$ cat config.mk
export PLATFORM = asap7
export DESIGN_NAME = lcd_responder_flat
export DESIGN_NICKNAME = d
export VERILOG_FILES = /design/src/rtl/lcd_responder_pkg.sv /design/src/rtl/lcd_responder_if.sv /design/src/rtl/lcd_responder_addr_map.sv /design/src/rtl/lcd_responder.sv /design/src/flat_wrapper.sv
export SDC_FILE = /design/constraint.sdc
export NUM_CORES = 1
export LEC_CHECK = 0
export BUFFER_PORTS_ARGS = -buffer_cell BUFx3_ASAP7_75t_R
export CAP_MARGIN = 30
export CELL_PAD_IN_SITES_DETAIL_PLACEMENT = 0
export CELL_PAD_IN_SITES_GLOBAL_PLACEMENT = 1
export CORE_AREA = 0.8 0.8 28.8 29
export CORNER = TC
export DETAILED_ROUTE_END_ITERATION = 12
export DIE_AREA = 0 0 29.6 29.8
export PLACE_DENSITY_LB_ADDON = 0.08
export SYNTH_ARGS = -nofsm -noshare
export SYNTH_HDL_FRONTEND = slang
export SYNTH_HIERARCHICAL = 1
export SYNTH_MINIMUM_KEEP_SIZE = 0
export SYNTH_SLANG_ARGS = --single-unit
$ cat constraint.sdc
# times in ps, capacitances in fF
create_clock -name clk -period 720 [get_ports clk]
set_input_delay 36 -clock clk [delete_from_list [all_inputs] [get_ports clk]]
set_output_delay 36 -clock clk [all_outputs]
set_load 10 [all_outputs]
$ cat src/rtl/lcd_responder_pkg.sv
// rtl/lcd_responder_pkg.sv - shared constants, timing defaults and state encoding for the LCD responder
package lcd_pkg;

   localparam int unsigned CHAR_CYC_DEF   = 2500;
   localparam int unsigned CLEAR_CYC_DEF  = 100000;
   localparam int unsigned EN_MIN_CYC_DEF = 10;

   localparam logic [7:0] CMD_CLEAR  = 8'h01;
   localparam logic [7:0] CMD_HOME   = 8'h02;
   localparam logic [7:0] CMD_SETDD  = 8'h80;
   localparam logic [6:0] LINE2_BASE = 7'h40;
   localparam logic [7:0] BLANK_CHAR = 8'h20;
   localparam int         BUF_DEPTH  = 32;

   typedef enum logic [1:0] {
      S_IDLE  = 2'd0,
      S_CLEAR = 2'd1,
      S_BUSY  = 2'd2
   } state_e;

endpackage

$ cat src/rtl/lcd_responder_if.sv
// rtl/lcd_responder_if.sv - HD44780-style parallel bus between the LCD driver and the display side
interface lcd_responder_if;
   logic       lcd_rs;
   logic       lcd_rw;
   logic       lcd_en;
   logic [7:0] lcd_data_in;
   logic [7:0] lcd_data_out;
   logic       lcd_data_oe;

   modport master (
      output lcd_rs, lcd_rw, lcd_en, lcd_data_in,
      input  lcd_data_out, lcd_data_oe
   );

   modport slave (
      input  lcd_rs, lcd_rw, lcd_en, lcd_data_in,
      output lcd_data_out, lcd_data_oe
   );
endinterface

$ cat src/rtl/lcd_responder_addr_map.sv
// rtl/lcd_responder_addr_map.sv - DDRAM address counter to buffer index map and AC increment wrap
module lcd_addr_map
   import lcd_pkg::*;
(
   input  logic [6:0] ac_i,
   output logic       visible_o,
   output logic [4:0] idx_o,
   output logic [6:0] ac_next_o
);
   // Only the first 16 columns of each 40-column line are mirrored.
   assign visible_o = (ac_i[6:4] == 3'b000) || (ac_i[6:4] == LINE2_BASE[6:4]);
   assign idx_o     = {ac_i[6], ac_i[3:0]};

   assign ac_next_o = (ac_i == 7'h27)               ? LINE2_BASE :
                      (ac_i == LINE2_BASE + 7'h27)  ? 7'h00      :
                                                      ac_i + 7'd1;
endmodule

$ cat src/rtl/lcd_responder.sv
// rtl/lcd_responder.sv - display-side HD44780 responder: decodes bus transactions into a 2x16 mirror
module lcd_responder
   import lcd_pkg::*;
#(
   parameter int unsigned CHAR_CYC   = CHAR_CYC_DEF,
   parameter int unsigned CLEAR_CYC  = CLEAR_CYC_DEF,
   parameter int unsigned EN_MIN_CYC = EN_MIN_CYC_DEF
) (
   input  logic           clk,
   input  logic           rst_n,
   lcd_responder_if.slave lcd,
   output logic           busy,
   output logic [6:0]     ddram_addr,
   input  logic [4:0]     rd_addr,
   output logic [7:0]     rd_char,
   output logic           clear_evt,
   output logic           overrun
);
   localparam int CNT_W = $clog2(CLEAR_CYC + 1);
   localparam int EN_W  = $clog2(EN_MIN_CYC + 1);
   localparam logic [CNT_W-1:0] CHAR_LOAD  = CNT_W'(CHAR_CYC - 1);
   localparam logic [CNT_W-1:0] CLEAR_LOAD = CNT_W'(CLEAR_CYC - BUF_DEPTH - 1);
   localparam logic [EN_W-1:0]  EN_SAT     = EN_W'(EN_MIN_CYC);

   state_e           state_q, state_d;
   logic [CNT_W-1:0] cnt_q, cnt_d;
   logic [4:0]       fill_q, fill_d;
   logic [6:0]       ac_q, ac_d;
   logic             clear_evt_q, clear_evt_d;
   logic             overrun_q, overrun_d;
   logic             en_prev_q;
   logic [EN_W-1:0]  en_cnt_q;
   logic             rs_q, rw_q;
   logic [7:0]       data_q;
   logic [7:0]       buf_q [BUF_DEPTH];
   logic [7:0]       rd_char_q;

   logic             buf_we;
   logic [4:0]       buf_widx;
   logic [7:0]       buf_wdata;
   logic             ac_vis;
   logic [4:0]       ac_idx;
   logic [6:0]       ac_next;
   logic             fall, accept, rd_oe;

   lcd_addr_map u_addr_map (
      .ac_i      (ac_q),
      .visible_o (ac_vis),
      .idx_o     (ac_idx),
      .ac_next_o (ac_next)
   );

   assign fall   = en_prev_q & ~lcd.lcd_en;
   assign accept = fall & (en_cnt_q >= EN_SAT);

   always_comb begin
      state_d     = state_q;
      cnt_d       = cnt_q;
      fill_d      = fill_q;
      ac_d        = ac_q;
      clear_evt_d = 1'b0;
      overrun_d   = overrun_q;
      buf_we      = 1'b0;
      buf_widx    = ac_idx;
      buf_wdata   = data_q;

      case (state_q)
         S_CLEAR: begin
            buf_we    = 1'b1;
            buf_widx  = fill_q;
            buf_wdata = BLANK_CHAR;
            fill_d    = fill_q + 5'd1;
            ac_d      = '0;
            if (fill_q == 5'd31) begin
               state_d     = S_BUSY;
               cnt_d       = CLEAR_LOAD;
               clear_evt_d = 1'b1;
            end
         end
         S_BUSY: begin
            if (cnt_q == '0) state_d = S_IDLE;
            else             cnt_d   = cnt_q - 1'b1;
         end
         default: ;
      endcase

      if (fall && !accept) overrun_d = 1'b1;

      // rs/rw/data were registered on the last high cycle, so they describe this transaction.
      if (accept) begin
         if (state_q != S_IDLE) overrun_d = 1'b1;
         if (state_q != S_CLEAR) begin
            if (!rw_q) begin
               state_d = S_BUSY;
               cnt_d   = CHAR_LOAD;
               if (rs_q) begin
                  buf_we = ac_vis;
                  ac_d   = ac_next;
               end else if ((data_q & CMD_SETDD) != 8'h00) begin
                  ac_d = data_q[6:0];
               end else if (data_q == CMD_CLEAR) begin
                  state_d = S_CLEAR;
                  fill_d  = '0;
                  ac_d    = '0;
               end else if (data_q[7:1] == CMD_HOME[7:1]) begin
                  ac_d = '0;
               end
            end else if (rs_q) begin
               ac_d    = ac_next;
               state_d = S_BUSY;
               cnt_d   = CHAR_LOAD;
            end
         end
      end
   end

   always_ff @(posedge clk) begin
      if (!rst_n) begin
         state_q     <= S_IDLE;
         cnt_q       <= '0;
         fill_q      <= '0;
         ac_q        <= '0;
         clear_evt_q <= 1'b0;
         overrun_q   <= 1'b0;
         en_prev_q   <= 1'b0;
         en_cnt_q    <= '0;
         rs_q        <= 1'b0;
         rw_q        <= 1'b0;
         data_q      <= '0;
      end else begin
         state_q     <= state_d;
         cnt_q       <= cnt_d;
         fill_q      <= fill_d;
         ac_q        <= ac_d;
         clear_evt_q <= clear_evt_d;
         overrun_q   <= overrun_d;
         en_prev_q   <= lcd.lcd_en;
         rs_q        <= lcd.lcd_rs;
         rw_q        <= lcd.lcd_rw;
         data_q      <= lcd.lcd_data_in;
         if (!lcd.lcd_en)           en_cnt_q <= '0;
         else if (en_cnt_q != EN_SAT) en_cnt_q <= en_cnt_q + 1'b1;
      end
   end

   always_ff @(posedge clk) begin
      if (!rst_n) begin
         for (int i = 0; i < BUF_DEPTH; i++) buf_q[i] <= BLANK_CHAR;
         rd_char_q <= BLANK_CHAR;
      end else begin
         rd_char_q <= buf_q[rd_addr];
         if (buf_we) buf_q[buf_widx] <= buf_wdata;
      end
   end

   assign rd_oe            = lcd.lcd_en & lcd.lcd_rw;
   assign lcd.lcd_data_oe  = rd_oe;
   assign lcd.lcd_data_out = !rd_oe      ? 8'h00 :
                             lcd.lcd_rs  ? (ac_vis ? buf_q[ac_idx] : BLANK_CHAR) :
                                           {busy, ac_q};

   assign busy       = (state_q != S_IDLE);
   assign ddram_addr = ac_q;
   assign rd_char    = rd_char_q;
   assign clear_evt  = clear_evt_q;
   assign overrun    = overrun_q;
endmodule
$ cat src/flat_wrapper.sv
// flat-port wrapper written by rule: the top's interface ports become plain ports
module lcd_responder_flat import lcd_pkg::*;
#(
   parameter int unsigned CHAR_CYC   = CHAR_CYC_DEF,
   parameter int unsigned CLEAR_CYC  = CLEAR_CYC_DEF,
   parameter int unsigned EN_MIN_CYC = EN_MIN_CYC_DEF
)
  (clk, rst_n, busy, ddram_addr, rd_addr, rd_char, clear_evt, overrun, lcd_lcd_rs, lcd_lcd_rw, lcd_lcd_en, lcd_lcd_data_in, lcd_lcd_data_out, lcd_lcd_data_oe);
  lcd_responder_if lcd_i ();
  input  logic clk;
  input  logic rst_n;
  output logic busy;
  output logic [6:0] ddram_addr;
  input  logic [4:0] rd_addr;
  output logic [7:0] rd_char;
  output logic clear_evt;
  output logic overrun;
  input wire logic [$bits(lcd_i.lcd_rs)-1:0] lcd_lcd_rs;
  input wire logic [$bits(lcd_i.lcd_rw)-1:0] lcd_lcd_rw;
  input wire logic [$bits(lcd_i.lcd_en)-1:0] lcd_lcd_en;
  input wire logic [$bits(lcd_i.lcd_data_in)-1:0] lcd_lcd_data_in;
  output wire logic [$bits(lcd_i.lcd_data_out)-1:0] lcd_lcd_data_out;
  output wire logic [$bits(lcd_i.lcd_data_oe)-1:0] lcd_lcd_data_oe;
  assign lcd_i.lcd_rs = lcd_lcd_rs;
  assign lcd_i.lcd_rw = lcd_lcd_rw;
  assign lcd_i.lcd_en = lcd_lcd_en;
  assign lcd_i.lcd_data_in = lcd_lcd_data_in;
  assign lcd_lcd_data_out = lcd_i.lcd_data_out;
  assign lcd_lcd_data_oe = lcd_i.lcd_data_oe;
  lcd_responder #(.CHAR_CYC(CHAR_CYC), .CLEAR_CYC(CLEAR_CYC), .EN_MIN_CYC(EN_MIN_CYC)) u_core (.clk(clk), .rst_n(rst_n), .lcd(lcd_i), .busy(busy), .ddram_addr(ddram_addr), .rd_addr(rd_addr), .rd_char(rd_char), .clear_evt(clear_evt), .overrun(overrun));
endmodule
==> metrics, run 1 <==
num ports=45; slew at the pin with the worst max-slew slack=308 ps; Cell Pwr Density=about 3700 nW/µm²; Synth Warn #=34; Fillers=~3900; Initial DRC Count=621; max_cap viols=0; Setup violations, final=0; Max Freq=roughly 1700 MHz; Vias=~22000; Crit Path Category=flip-flop to primary output; htree depth=1; Die Height=~30 µm; total core area=between 700 and 800 µm²; hold depth=5; DIE AREA=882 µm²; final core occ=approximately 36%; startpoint types=flip-flop; min-delay src=lcd_lcd_data_in[4]; worst hold endpoint=u_core/data_q[4]; worst skew pair latency=between 90 and 100 ps; RSZ-0062 raised after global routing=no; Hold-fix buffers, CTS=33; buffers added on ports=44; total wire length=8.91 mm; Max Root-Sink Buffers=3; first-pass GRT wire length=12.4 mm; Cell Area, Synth=~270 µm²; Tmin final=between 500 and 600 ps; Post-route DRC=0; reg2reg setup slack=roughly 180 ps; wire per inst=3.53 µm; gpl congestion=~0.6; Core Rows=104; Nets=about 2300; Seq/Total Area, Yosys=33.5%; CP max FO=60; run status=finished clean; r2r endpoint=u_core/buf_q[14][5]; prevailing post-synth register cell=DFFHQNx1; WP data required=around 680 ps; Post-DP HPWL=approximately 5.7 mm; Starting Density=between 30% and 40%; worst reg-to-reg path cell count=7; vias in the first global route=around 18000; Max VDD drop=2.51 mV; # diodes=0; TritonCTS clock tree=built; arrival time of the worst setup path=roughly 560 ps; Slew Limit Headroom=3.72%; layout cell share with drive strength beyond 1=between 20% and 30%; Syn Area/Cell=roughly 0.12 µm²; Pins Over Slew Limit=0; Pleak=283 nW; Clock Root Buffer=BUFx8; Synth async-reset ratio=0%; critical path capture point type=primary output; largest net degree at the start of global routing=112; Area Overhead vs Synth=3.51%; Final TNS setup=0 ps; grt total ovfl=0; Distinct cells, synth=between 40 and 50; synthesized instance count=around 2300; DRT antenna net count=0; final hold vios=0; DRT Pass-1 Iters=4; syn nets=2345; worst r2r src=u_core/state_q[0]; Hold Crit Class=input pin to flip-flop; GRT Total Usage=11.8%; die width=~30 µm; clock tree sinks=approximately 310; Clk pin slew, worst setup/hold paths=roughly 15 ps; Post-CTS Repair Setup Buffers=0; Via density=around 8.6; post_cts resized=0; final clock period utilization by the worst path=approximately 83%; clock skew=approximately 11 ps; total CTS buffers=21; Yosys reg bits=around 310
[cells in the mapped netlist (30+ instances only)]
cell type  number  share of area, %
AND3x1        215               6.9
OA211x2       232                10
BUFx2         179               4.8
OA21x2         42               1.6
AOI21x1        31               1.3
OR4x1          30               1.1
NAND2x1       245               7.9
OR3x1         141               4.5
INVx1         241               3.9
AND2x2         72               2.3
NOR2x1         65               2.1
DFFHQNx1      312                33
AND4x1         35               1.3
AO21x1        267               8.6
OAI21x1        52               2.2
[worst max path at each step]
stage	startpoint	end	slack (ps)	depth (start not counted)
after floorplan	u_core/ddram_addr[1]	lcd_lcd_data_out[7]	263	10
after global placement	u_core/state_q[0]	u_core/buf_q[6][5]	214	7
after detailed placement	u_core/state_q[0]	u_core/buf_q[6][5]	200	7
after CTS	u_core/ddram_addr[1]	lcd_lcd_data_out[0]	129	9
after global routing	u_core/ddram_addr[1]	lcd_lcd_data_out[0]	104	9
final	u_core/ddram_addr[1]	lcd_lcd_data_out[0]	121	9
[report_power, final]
part           switching, mW  internal, mW
logic                 0.0592        0.0324
clock network          0.201         0.233
registers            0.00200         0.516
total                  0.263         0.782
[sequential cells by signal (all words and copies together), names as in the netlist]
name               flops
u_core/clear_evt       1
u_core/state_q         2
u_core/ddram_addr      7
u_core/en_cnt_q        4
u_core/fill_q          5
u_core/rw_q            1
u_core/rs_q            1
u_core/buf_q         256
u_core/overrun         1
u_core/rd_char         8
u_core/en_prev_q       1
u_core/data_q          8
u_core/cnt_q          17
[critical path: stages (launching register included)]
cell and delay [ps]:
DFFHQNx1 61, INVx4 31, BUFx3 97, NAND2x1 18
OA211x2 44, AO21x1 24, OR4x1 39, AO32x1 39
OA211x2 45, BUFx3 31
[metal layers]
layer | track usage, % | wire, µm
M7 | 0 | 0
M6 | 0 | 0
M5 | 1.51 | 165
M3 | 24.4 | 4390
M2 | 28.8 | 3750
M4 | 2.09 | 604
[layout by cell type, fill, tap and decap left out, types with 3 or more instances in the layout]
master / netlist / routed
AOI21x1: 31 / 31
AO21x2: 12 / 12
BUFx16f: 0 / 18
INVx3: 1 / 5
OA21x2: 42 / 42
OR5x1: 13 / 13
AND4x1: 35 / 35
AND4x2: 18 / 18
OA211x2: 232 / 232
OR4x1: 30 / 30
BUFx2: 179 / 34
AO32x1: 18 / 18
AO21x1: 267 / 267
BUFx3: 7 / 61
NOR2x1: 65 / 65
NAND2x1: 245 / 245
BUFx8: 0 / 3
BUFx6f: 9 / 4
BUFx10: 0 / 3
XOR2x2: 4 / 4
AND3x1: 215 / 215
AO22x1: 8 / 8
NOR3x1: 16 / 16
AND2x2: 72 / 72
OAI21x1: 52 / 52
NAND3x1: 5 / 5
INVx1: 241 / 238
AO221x1: 9 / 9
BUFx4f: 2 / 7
DFFHQNx1: 312 / 312
OR2x2: 20 / 20
OR3x1: 141 / 141
XNOR2x2: 9 / 9
[per-stage QoR]
| stage | setup WS, ps | hold slack, ps | total power [mW] | std cells | instance area, µm² |
|---|---|---|---|---|---|
| after floorplan | 263 | 42.0 | 0.604 | 2327 | 272 |
| after global placement | 214 | 57.9 | 0.624 | 2458 | 270 |
| after detailed placement | 200 | 57.7 | 0.624 | 2458 | 270 |
| after CTS | 129 | 2.14 | 1.05 | 2527 | 281 |
| after global routing | 104 | 2.05 | 1.07 | 2527 | 281 |
| final | 121 | 9.58 | 1.04 | 2527 | 281 |
[layout make-up]
| cell class | count | area [µm²] | share of cell area (%) |
|---|---|---|---|
| inverters | 243 | 10.8 | 3.83 |
| multi-input cells | 1575 | 155 | 55.1 |
| flip-flops and latches | 312 | 91.0 | 32.3 |
| well taps | 261 | 7.61 | 2.71 |
| clock buffers | 32 | 8.03 | 2.86 |
| clock inverters | 4 | 0.365 | 0.130 |
| repair buffers | 100 | 8.65 | 3.07 |
[logic make-up (layout without fill, tap and decap cells)]
logic type	after synthesis	in the layout	share of synthesized area, %
AO/OA/AOI/OAI	680	680	26.4
flip-flops	312	312	33.5
buffers and inverters	440	379	9.52
XOR/XNOR	15	15	0.896
AND/OR/NAND/NOR	880	880	29.7
Note: power is estimated with default switching activity, not from simulation.
==> run 2, diff against run 1 <==
clock period = 570 ps   (was 720 ps; I/O delays follow)
==> run 2 against run 1 <==
Compared with the run above:
- wire length increased by 1.1%
- worst hold slack worse by 3.3 ps
- highest routed layer is now M6
- combinational power rose by 29%
- global-route usage up 0.074 points
- sequential share of layout area down 0.17 points
==> metrics, run 2 (synthesis gave the netlist of run 1 again) <==
layout cell share with drive strength beyond 1=25.3% (+0.63 points); final hold vios=0 (unchanged); DRT antenna net count=0 (unchanged); placed cell count=2465 (+0.28%); Slew Limit Headroom=22.2% (+19 points); GRT M4 Usage=2.21% (+0.13 points); CP top delay family=compound AO/OA/AOI/OAI gates; wire per inst=3.54 µm (+0.39%); Nets=2290 (+0.84%); gpl congestion=0.573 (-2.5%); Slowest-stage cell, CP=NOR2x1; commonest non-fill, non-tap cell in the layout=DFFHQNx1; die width=29.6 µm (unchanged); Via density=8.62 (+0.36%); total wire length=9.01 mm (+1.1%); largest net degree at the start of global routing=85 (-24%); Max Root-Sink Buffers=3 (unchanged); Biggest register=u_core/buf_q; DIE AREA=882 µm² (unchanged); DP Worst Slack=78.9 ps (-121 ps); Clock Root Buffer=BUFx8; RSZ-0062 raised after global routing=no; r2r endpoint=u_core/buf_q[27][3]; Pins Over Slew Limit=0 (unchanged); Initial DRC Count=580 (-6.6%); clock skew=11.6 ps (+0.0919 ps); Crit Path Category=flip-flop to primary output; CP max FO=14 (-77%); worst skew pair latency=95 ps (about the same); Fillers=3900 (-0.18%); Post-DP HPWL=5.93 mm (+3.6%); clock tree sinks=312 (unchanged); Regs by FF count=u_core/buf_q x256, u_core/cnt_q x17; GR Util M3=24.1% (-0.35 points); slowest stage delay, CP=77 ps (-21 ps); grt total ovfl=0 (unchanged); DRT Pass-1 Iters=4 (unchanged); Hold Crit Class=input pin to flip-flop; Post-route DRC=0 (unchanged); TritonCTS clock tree=built; critical path depth=8 (-1); buffer and inverter count on the worst path=2 (-1); M2 Usage GRT=29.8% (+0.93 points); slew at the pin with the worst max-slew slack=249 ps (-59.2 ps); total power=1.29 mW (+24%); CP Cell Sequence=INVx1, NOR2x1, OA211x2, AO21x1, OR4x1, AO32x1, OA211x2, BUFx3; Core Rows=104 (unchanged); worst r2r src=u_core/state_q[0]; non-filler cells, final=2546 (+0.75%); most frequent CP cell=OA211x2; Die Height=29.8 µm (unchanged); Clk pin slew, worst setup/hold paths=16 ps (about the same); total CTS buffers=21 (unchanged); Critical Path Start=u_core/ddram_addr[2]; max_cap viols=0 (unchanged); final clock period utilization by the worst path=between 90% and 100%; critical path capture point type=primary output; Tmin final=roughly 550 ps; Starting Density=34.6% (unchanged); buffers added on ports=44 (unchanged); GR peak layer=M2; WP data required=542 ps (-143 ps); Setup violations, final=0 (unchanged); reg2reg setup slack=63 ps (-121 ps); most frequent cells in the layout=DFFHQNx1 (312), AO21x1 (267), NAND2x1 (245); Post-CTS Repair Setup Buffers=0 (unchanged); arrival time of the worst setup path=525 ps (-37 ps); total core area=785 µm² (unchanged); num ports=45 (unchanged); Final TNS setup=0 ps (unchanged); Cell Pwr Density=4580 nW/µm² (+23%); Area Overhead vs Synth=4.05%; # diodes=0 (unchanged); vias in the first global route=18200 (-1.1%); Largest register FFs=256 (unchanged); GRT Total Usage=11.8% (+0.074 points); Vias=21900 (+1.1%); run status=finished clean; Pleak=285 nW (+0.63%); crit path to=lcd_lcd_data_out[6]; startpoint types=flip-flop; worst reg-to-reg path cell count=6 (-1); first-pass GRT wire length=12.4 mm (+0.57%); Worst Slack Setup Final=16.1 ps (-105 ps); Max VDD drop=2.09 mV (-17%); Max Freq=1810 MHz; htree depth=1 (unchanged)
## run 2: layout make-up
class / count / area (µm²) / area share, %
Sequential cell: 312 / 91.0 / 32.2
Tap cell: 261 / 7.61 / 2.69
Multi-Input combinational cell: 1575 / 155 / 54.8
Clock buffer: 32 / 7.49 / 2.65
Clock inverter: 4 / 0.569 / 0.201
Inverter: 243 / 10.8 / 3.81
Timing Repair Buffer: 119 / 10.4 / 3.67
## run 2: tightest hold or removal path, delay by kind of cell
kind                   cells  cell delay, ps
AND/OR/NAND/NOR            2              60
buffers and inverters      1              19
## run 2: repair_timing
item	CTS	global route
resized for setup	0	3
hold buffers	45	0
hold endpoints to repair	23	0
endpoints found under the setup margin	0	2
## run 2: where the power goes
group	switching (mW)	internal (mW)
clock	0.249	0.272
combinational	0.0760	0.0414
sequential	0.00246	0.652
## run 2: through the flow
step                      hold WS [ps]  utilization, %  cell area, µm²
after floorplan                   34.5               -             272
after global placement            50.2            34.5             271
after detailed placement          50.0            34.5             271
after CTS                         4.69            36.0             283
after global routing              6.87            36.0             283
final                             6.31            36.0             283
## run 2: how the worst min path moves through the flow
stage | start | end | slack (ps) | cells after the start
after floorplan | lcd_lcd_data_in[0] | u_core/data_q[0] | 35 | 1
after global placement | lcd_lcd_data_in[6] | u_core/data_q[6] | 50 | 2
after detailed placement | lcd_lcd_data_in[6] | u_core/data_q[6] | 50 | 2
after CTS | rd_addr[4] | u_core/rd_char[5] | 5 | 3
after global routing | rd_addr[4] | u_core/rd_char[5] | 7 | 3
final | rd_addr[4] | u_core/rd_char[5] | 6 | 3
## run 2: routing by layer
layer  vias up  routed length (µm)
M3        1274                4360
M2       12600                3870
M4          98                 648
M7           -                   0
M5           2                 125
M1        8020                   -
M6           0                   8
==> run 3, diff against run 2 <==
CORE_AREA = 0.8 0.8 29 29.2   (was 0.8 0.8 28.8 29)
DIE_AREA = 0 0 29.8 30   (was 0 0 29.6 29.8)
SYNTH_HIERARCHICAL = not set   (was 1)
SYNTH_MINIMUM_KEEP_SIZE = not set   (was 0)
==> run 3 against run 2 <==
Compared with the run above:
- flip-flop and latch count is the same
- utilization shrank 0.15 points
- power shrank 0.44%
- critical path depth shrank 1
- die area grew 1.4%
- global-route usage grew 0.27 points
- synthesized cell count grew 2.8%
- design area grew 1.3%
- final cell count grew 2.8%
- largest cell class unchanged
- largest power group unchanged
==> metrics, run 3 <==
run status=finished clean; wire per inst=3.57 µm (+0.76%); buffers added on ports=44 (unchanged); r2r endpoint=u_core.buf_q[13][0]; DP Worst Slack=104 ps (+25.0 ps); worst skew pair latency=94 ps (about the same); Largest register FFs=256 (unchanged); max_cap viols=0 (unchanged); startpoint types=flip-flop; commonest non-fill, non-tap cell in the layout=AO21x1; most frequent CP cell=BUFx3; most frequent cell after synthesis=AO21x1; syn nets=2410 (+2.8%); Synth async-reset ratio=0% (unchanged); post_cts resized=0 (unchanged); Yosys reg bits=312 (unchanged); Post-CTS Repair Setup Buffers=0 (unchanged); final hold vios=0 (unchanged); Clock Root Buffer=BUFx8; Area Overhead vs Synth=4.07% (about the same); Core Rows=105 (+0.96%); clock skew=11.1 ps (-0.468 ps); routed wl M3=4.53 mm (+3.9%); DRT Pass-1 Iters=4 (unchanged); Slew Limit Headroom=11.6% (-11 points); prevailing post-synth register cell=DFFHQNx1; min-delay src=lcd_lcd_en; Crit Path Category=flip-flop to primary output; Die Height=30 µm (+0.67%); CP max FO=25 (+11); Hold Crit Class=input pin to flip-flop; post-synth top area share=33.1% (-0.43 points); Regs by FF count=u_core.buf_q x256, u_core.cnt_q x17; critical path capture point type=primary output; Syn Area/Cell=0.115 µm² (-1.5%); total CTS buffers=20 (-4.8%); Max Root-Sink Buffers=3 (unchanged); Max Freq=1860 MHz (+3.2%); Final TNS setup=0 ps (unchanged); Starting Density=34.4% (-0.15 points); Biggest register=u_core.buf_q; WP data required=542 ps (about the same); die width=29.8 µm (+0.68%); DRT antenna net count=0 (unchanged); Synth Warn #=1 (-97%); reg2reg setup slack=85 ps (+22 ps); slew at the pin with the worst max-slew slack=283 ps (+33.9 ps); first-pass GRT wire length=13.0 mm (+4.4%); Seq/Total Area, Yosys=33.1% (-0.43 points); placed cell count=2540 (+3.0%); worst reg-to-reg path cell count=6 (unchanged); Max VDD drop=1.97 mV (-5.6%); largest net degree at the start of global routing=139 (+64%); Fillers=3934 (+0.87%); layout cell share with drive strength beyond 1=30.5% (+5.1 points); Post-DP HPWL=5.99 mm (+1.1%); clock tree sinks=312 (unchanged); TritonCTS clock tree=built; Worst Slack Setup Final=33.2 ps (+17.1 ps); final clock period utilization by the worst path=94.2% (-3.0 points); grt total ovfl=0 (unchanged); most frequent cells after synthesis=AO21x1 (318), DFFHQNx1 (312), INVx1 (259), AND3x1 (242), OA211x2 (237); slowest stage delay, CP=88 ps (+12 ps); worst r2r src=u_core.state_q[1]; Cell Area, Synth=275 µm² (+1.3%); hold depth=5 (+2); GRT Total Usage=12.1% (+0.27 points); vias in the first global route=19000 (+4.1%); DIE AREA=894 µm² (+1.4%); num ports=45 (unchanged); most frequent cells in the layout=AO21x1 (318), DFFHQNx1 (311), INVx1 (257); area leader, netlist=DFFHQNx1; Cell Pwr Density=4500 nW/µm² (-1.7%); worst hold endpoint=u_core.en_cnt_q[2]; Distinct cells, synth=41 (-8.9%); synth top area cells=DFFHQNx1 (33%), AO21x1 (10%), OA211x2 (10%), AND3x1 (7.7%), NAND2x1 (6.1%); RSZ-0062 raised after global routing=no; Setup violations, final=0 (unchanged); synthesized instance count=2392 (+2.8%); gpl congestion=0.571 (-0.21%); Post-route DRC=0 (unchanged); M2 WL=4.04 mm (+4.5%); htree depth=1 (unchanged); CP top delay family=simple AND/OR/NAND/NOR gates; Pins Over Slew Limit=0 (unchanged); M4 wire len=663 µm (+2.3%); Vias=22300 (+1.7%); total core area=799 µm² (+1.7%); arrival time of the worst setup path=508 ps (-17 ps); Slowest-stage cell, CP=NOR2x1; buffer and inverter count on the worst path=2 (unchanged); total power=1.29 mW (-0.44%); Tmin final=537 ps (-17.1 ps); Initial DRC Count=506 (-13%); total wire length=9.34 mm (+3.6%); # diodes=0 (unchanged); non-filler cells, final=2618 (+2.8%); Via density=8.53 (-1.1%); Clk pin slew, worst setup/hold paths=16 ps (about the same); Pleak=296 nW (+4.0%); CP Cell Sequence=BUFx3, NOR2x1, AO22x1, OR4x1, AOI21x1, OR3x1, BUFx3; Nets=2361 (+3.1%)
## run 3: cell count changes after synthesis, moves of 24 or more
| cell | previous run | this run |
|---|---|---|
| AND2x2 | 72 | 170 |
| NAND2x1 | 245 | 192 |
| AO21x1 | 267 | 318 |
| OAI21x1 | 52 | 7 |
| AO21x2 | 12 | 47 |
| OR3x1 | 141 | 113 |
| AND3x1 | 215 | 242 |
| AO22x1 | 8 | 35 |
| NOR2x1 | 65 | 41 |
## run 3: what timing repair did
action                                  in CTS  in global routing
hold buffers                                44                  0
endpoints found under the hold margin       25                  0
endpoints found under the setup margin       0                  0
## run 3: logic make-up (layout without fill, tap and decap cells)
group,Yosys count,after routing,synth area share (%)
XOR/XNOR,9,9,0.524
AND/OR/NAND/NOR,862,862,28.0
flip-flops,312,312,33.1
AO/OA/AOI/OAI,751,751,28.7
buffers and inverters,458,421,9.78
## run 3: area by class of cell
cell class | instances | area [µm²] | area share (%)
inverter | 263 | 11.6 | 4.05
timing repair buffer | 124 | 11.1 | 3.89
sequential | 312 | 91.0 | 31.8
multi-input combinational | 1622 | 157 | 54.9
tap | 263 | 7.67 | 2.68
clock inverter | 3 | 0.219 | 0.0763
clock buffer | 31 | 7.48 | 2.61
## run 3: layer usage
| metal | global-route usage, % | vias up | share of wire (%) |
|---|---|---|---|
| M1 | - | 8177 | - |
| M2 | 30.2 | 12900 | 43 |
| M3 | 24.9 | 1182 | 49 |
| M4 | 2.34 | 70 | 7.1 |
| M5 | 0.979 | 0 | 1.1 |
| M6 | 0 | 0 | 0 |
| M7 | 0 | - | 0 |
## run 3: how the worst max path moves through the flow
stage                           to  slack [ps]  depth (start not counted)                  from
2_1_floorplan  lcd_lcd_data_out[4]         221                          8  u_core.ddram_addr[0]
3_3_place_gp   u_core.buf_q[31][5]         110                          6     u_core.state_q[1]
3_5_place_dp   u_core.buf_q[31][5]         104                          7     u_core.state_q[1]
4_1_cts        lcd_lcd_data_out[0]          35                          7  u_core.ddram_addr[2]
5_1_grt        lcd_lcd_data_out[0]          18                          7  u_core.ddram_addr[2]
6_report       lcd_lcd_data_out[1]          33                          7  u_core.ddram_addr[2]
## run 3: per-stage QoR
step | instance area (µm²) | hold WS, ps | util [%]
final | 286 | 12.4 | 35.8
after global placement | 275 | 49.9 | 34.5
after floorplan | 275 | 34.5 | -
after CTS | 286 | 3.61 | 35.8
after detailed placement | 276 | 50.0 | 34.5
after global routing | 286 | 7.59 | 35.8
## run 3: power breakdown
group	switching (mW)	total, mW	internal (mW)
Sequential	0.00264	0.655	0.652
Clock	0.246	0.518	0.272
Combinational	0.0733	0.115	0.0418
Total	0.322	1.29	0.966
## run 3: worst reg2reg max path, stage by stage, from the launching register on
cell and delay, ps:
DFFHQNx1 100, NAND2x1 79, AOI21x1 57, AOI21x1 82
BUFx3 65, NAND2x1 51, AO21x2 41
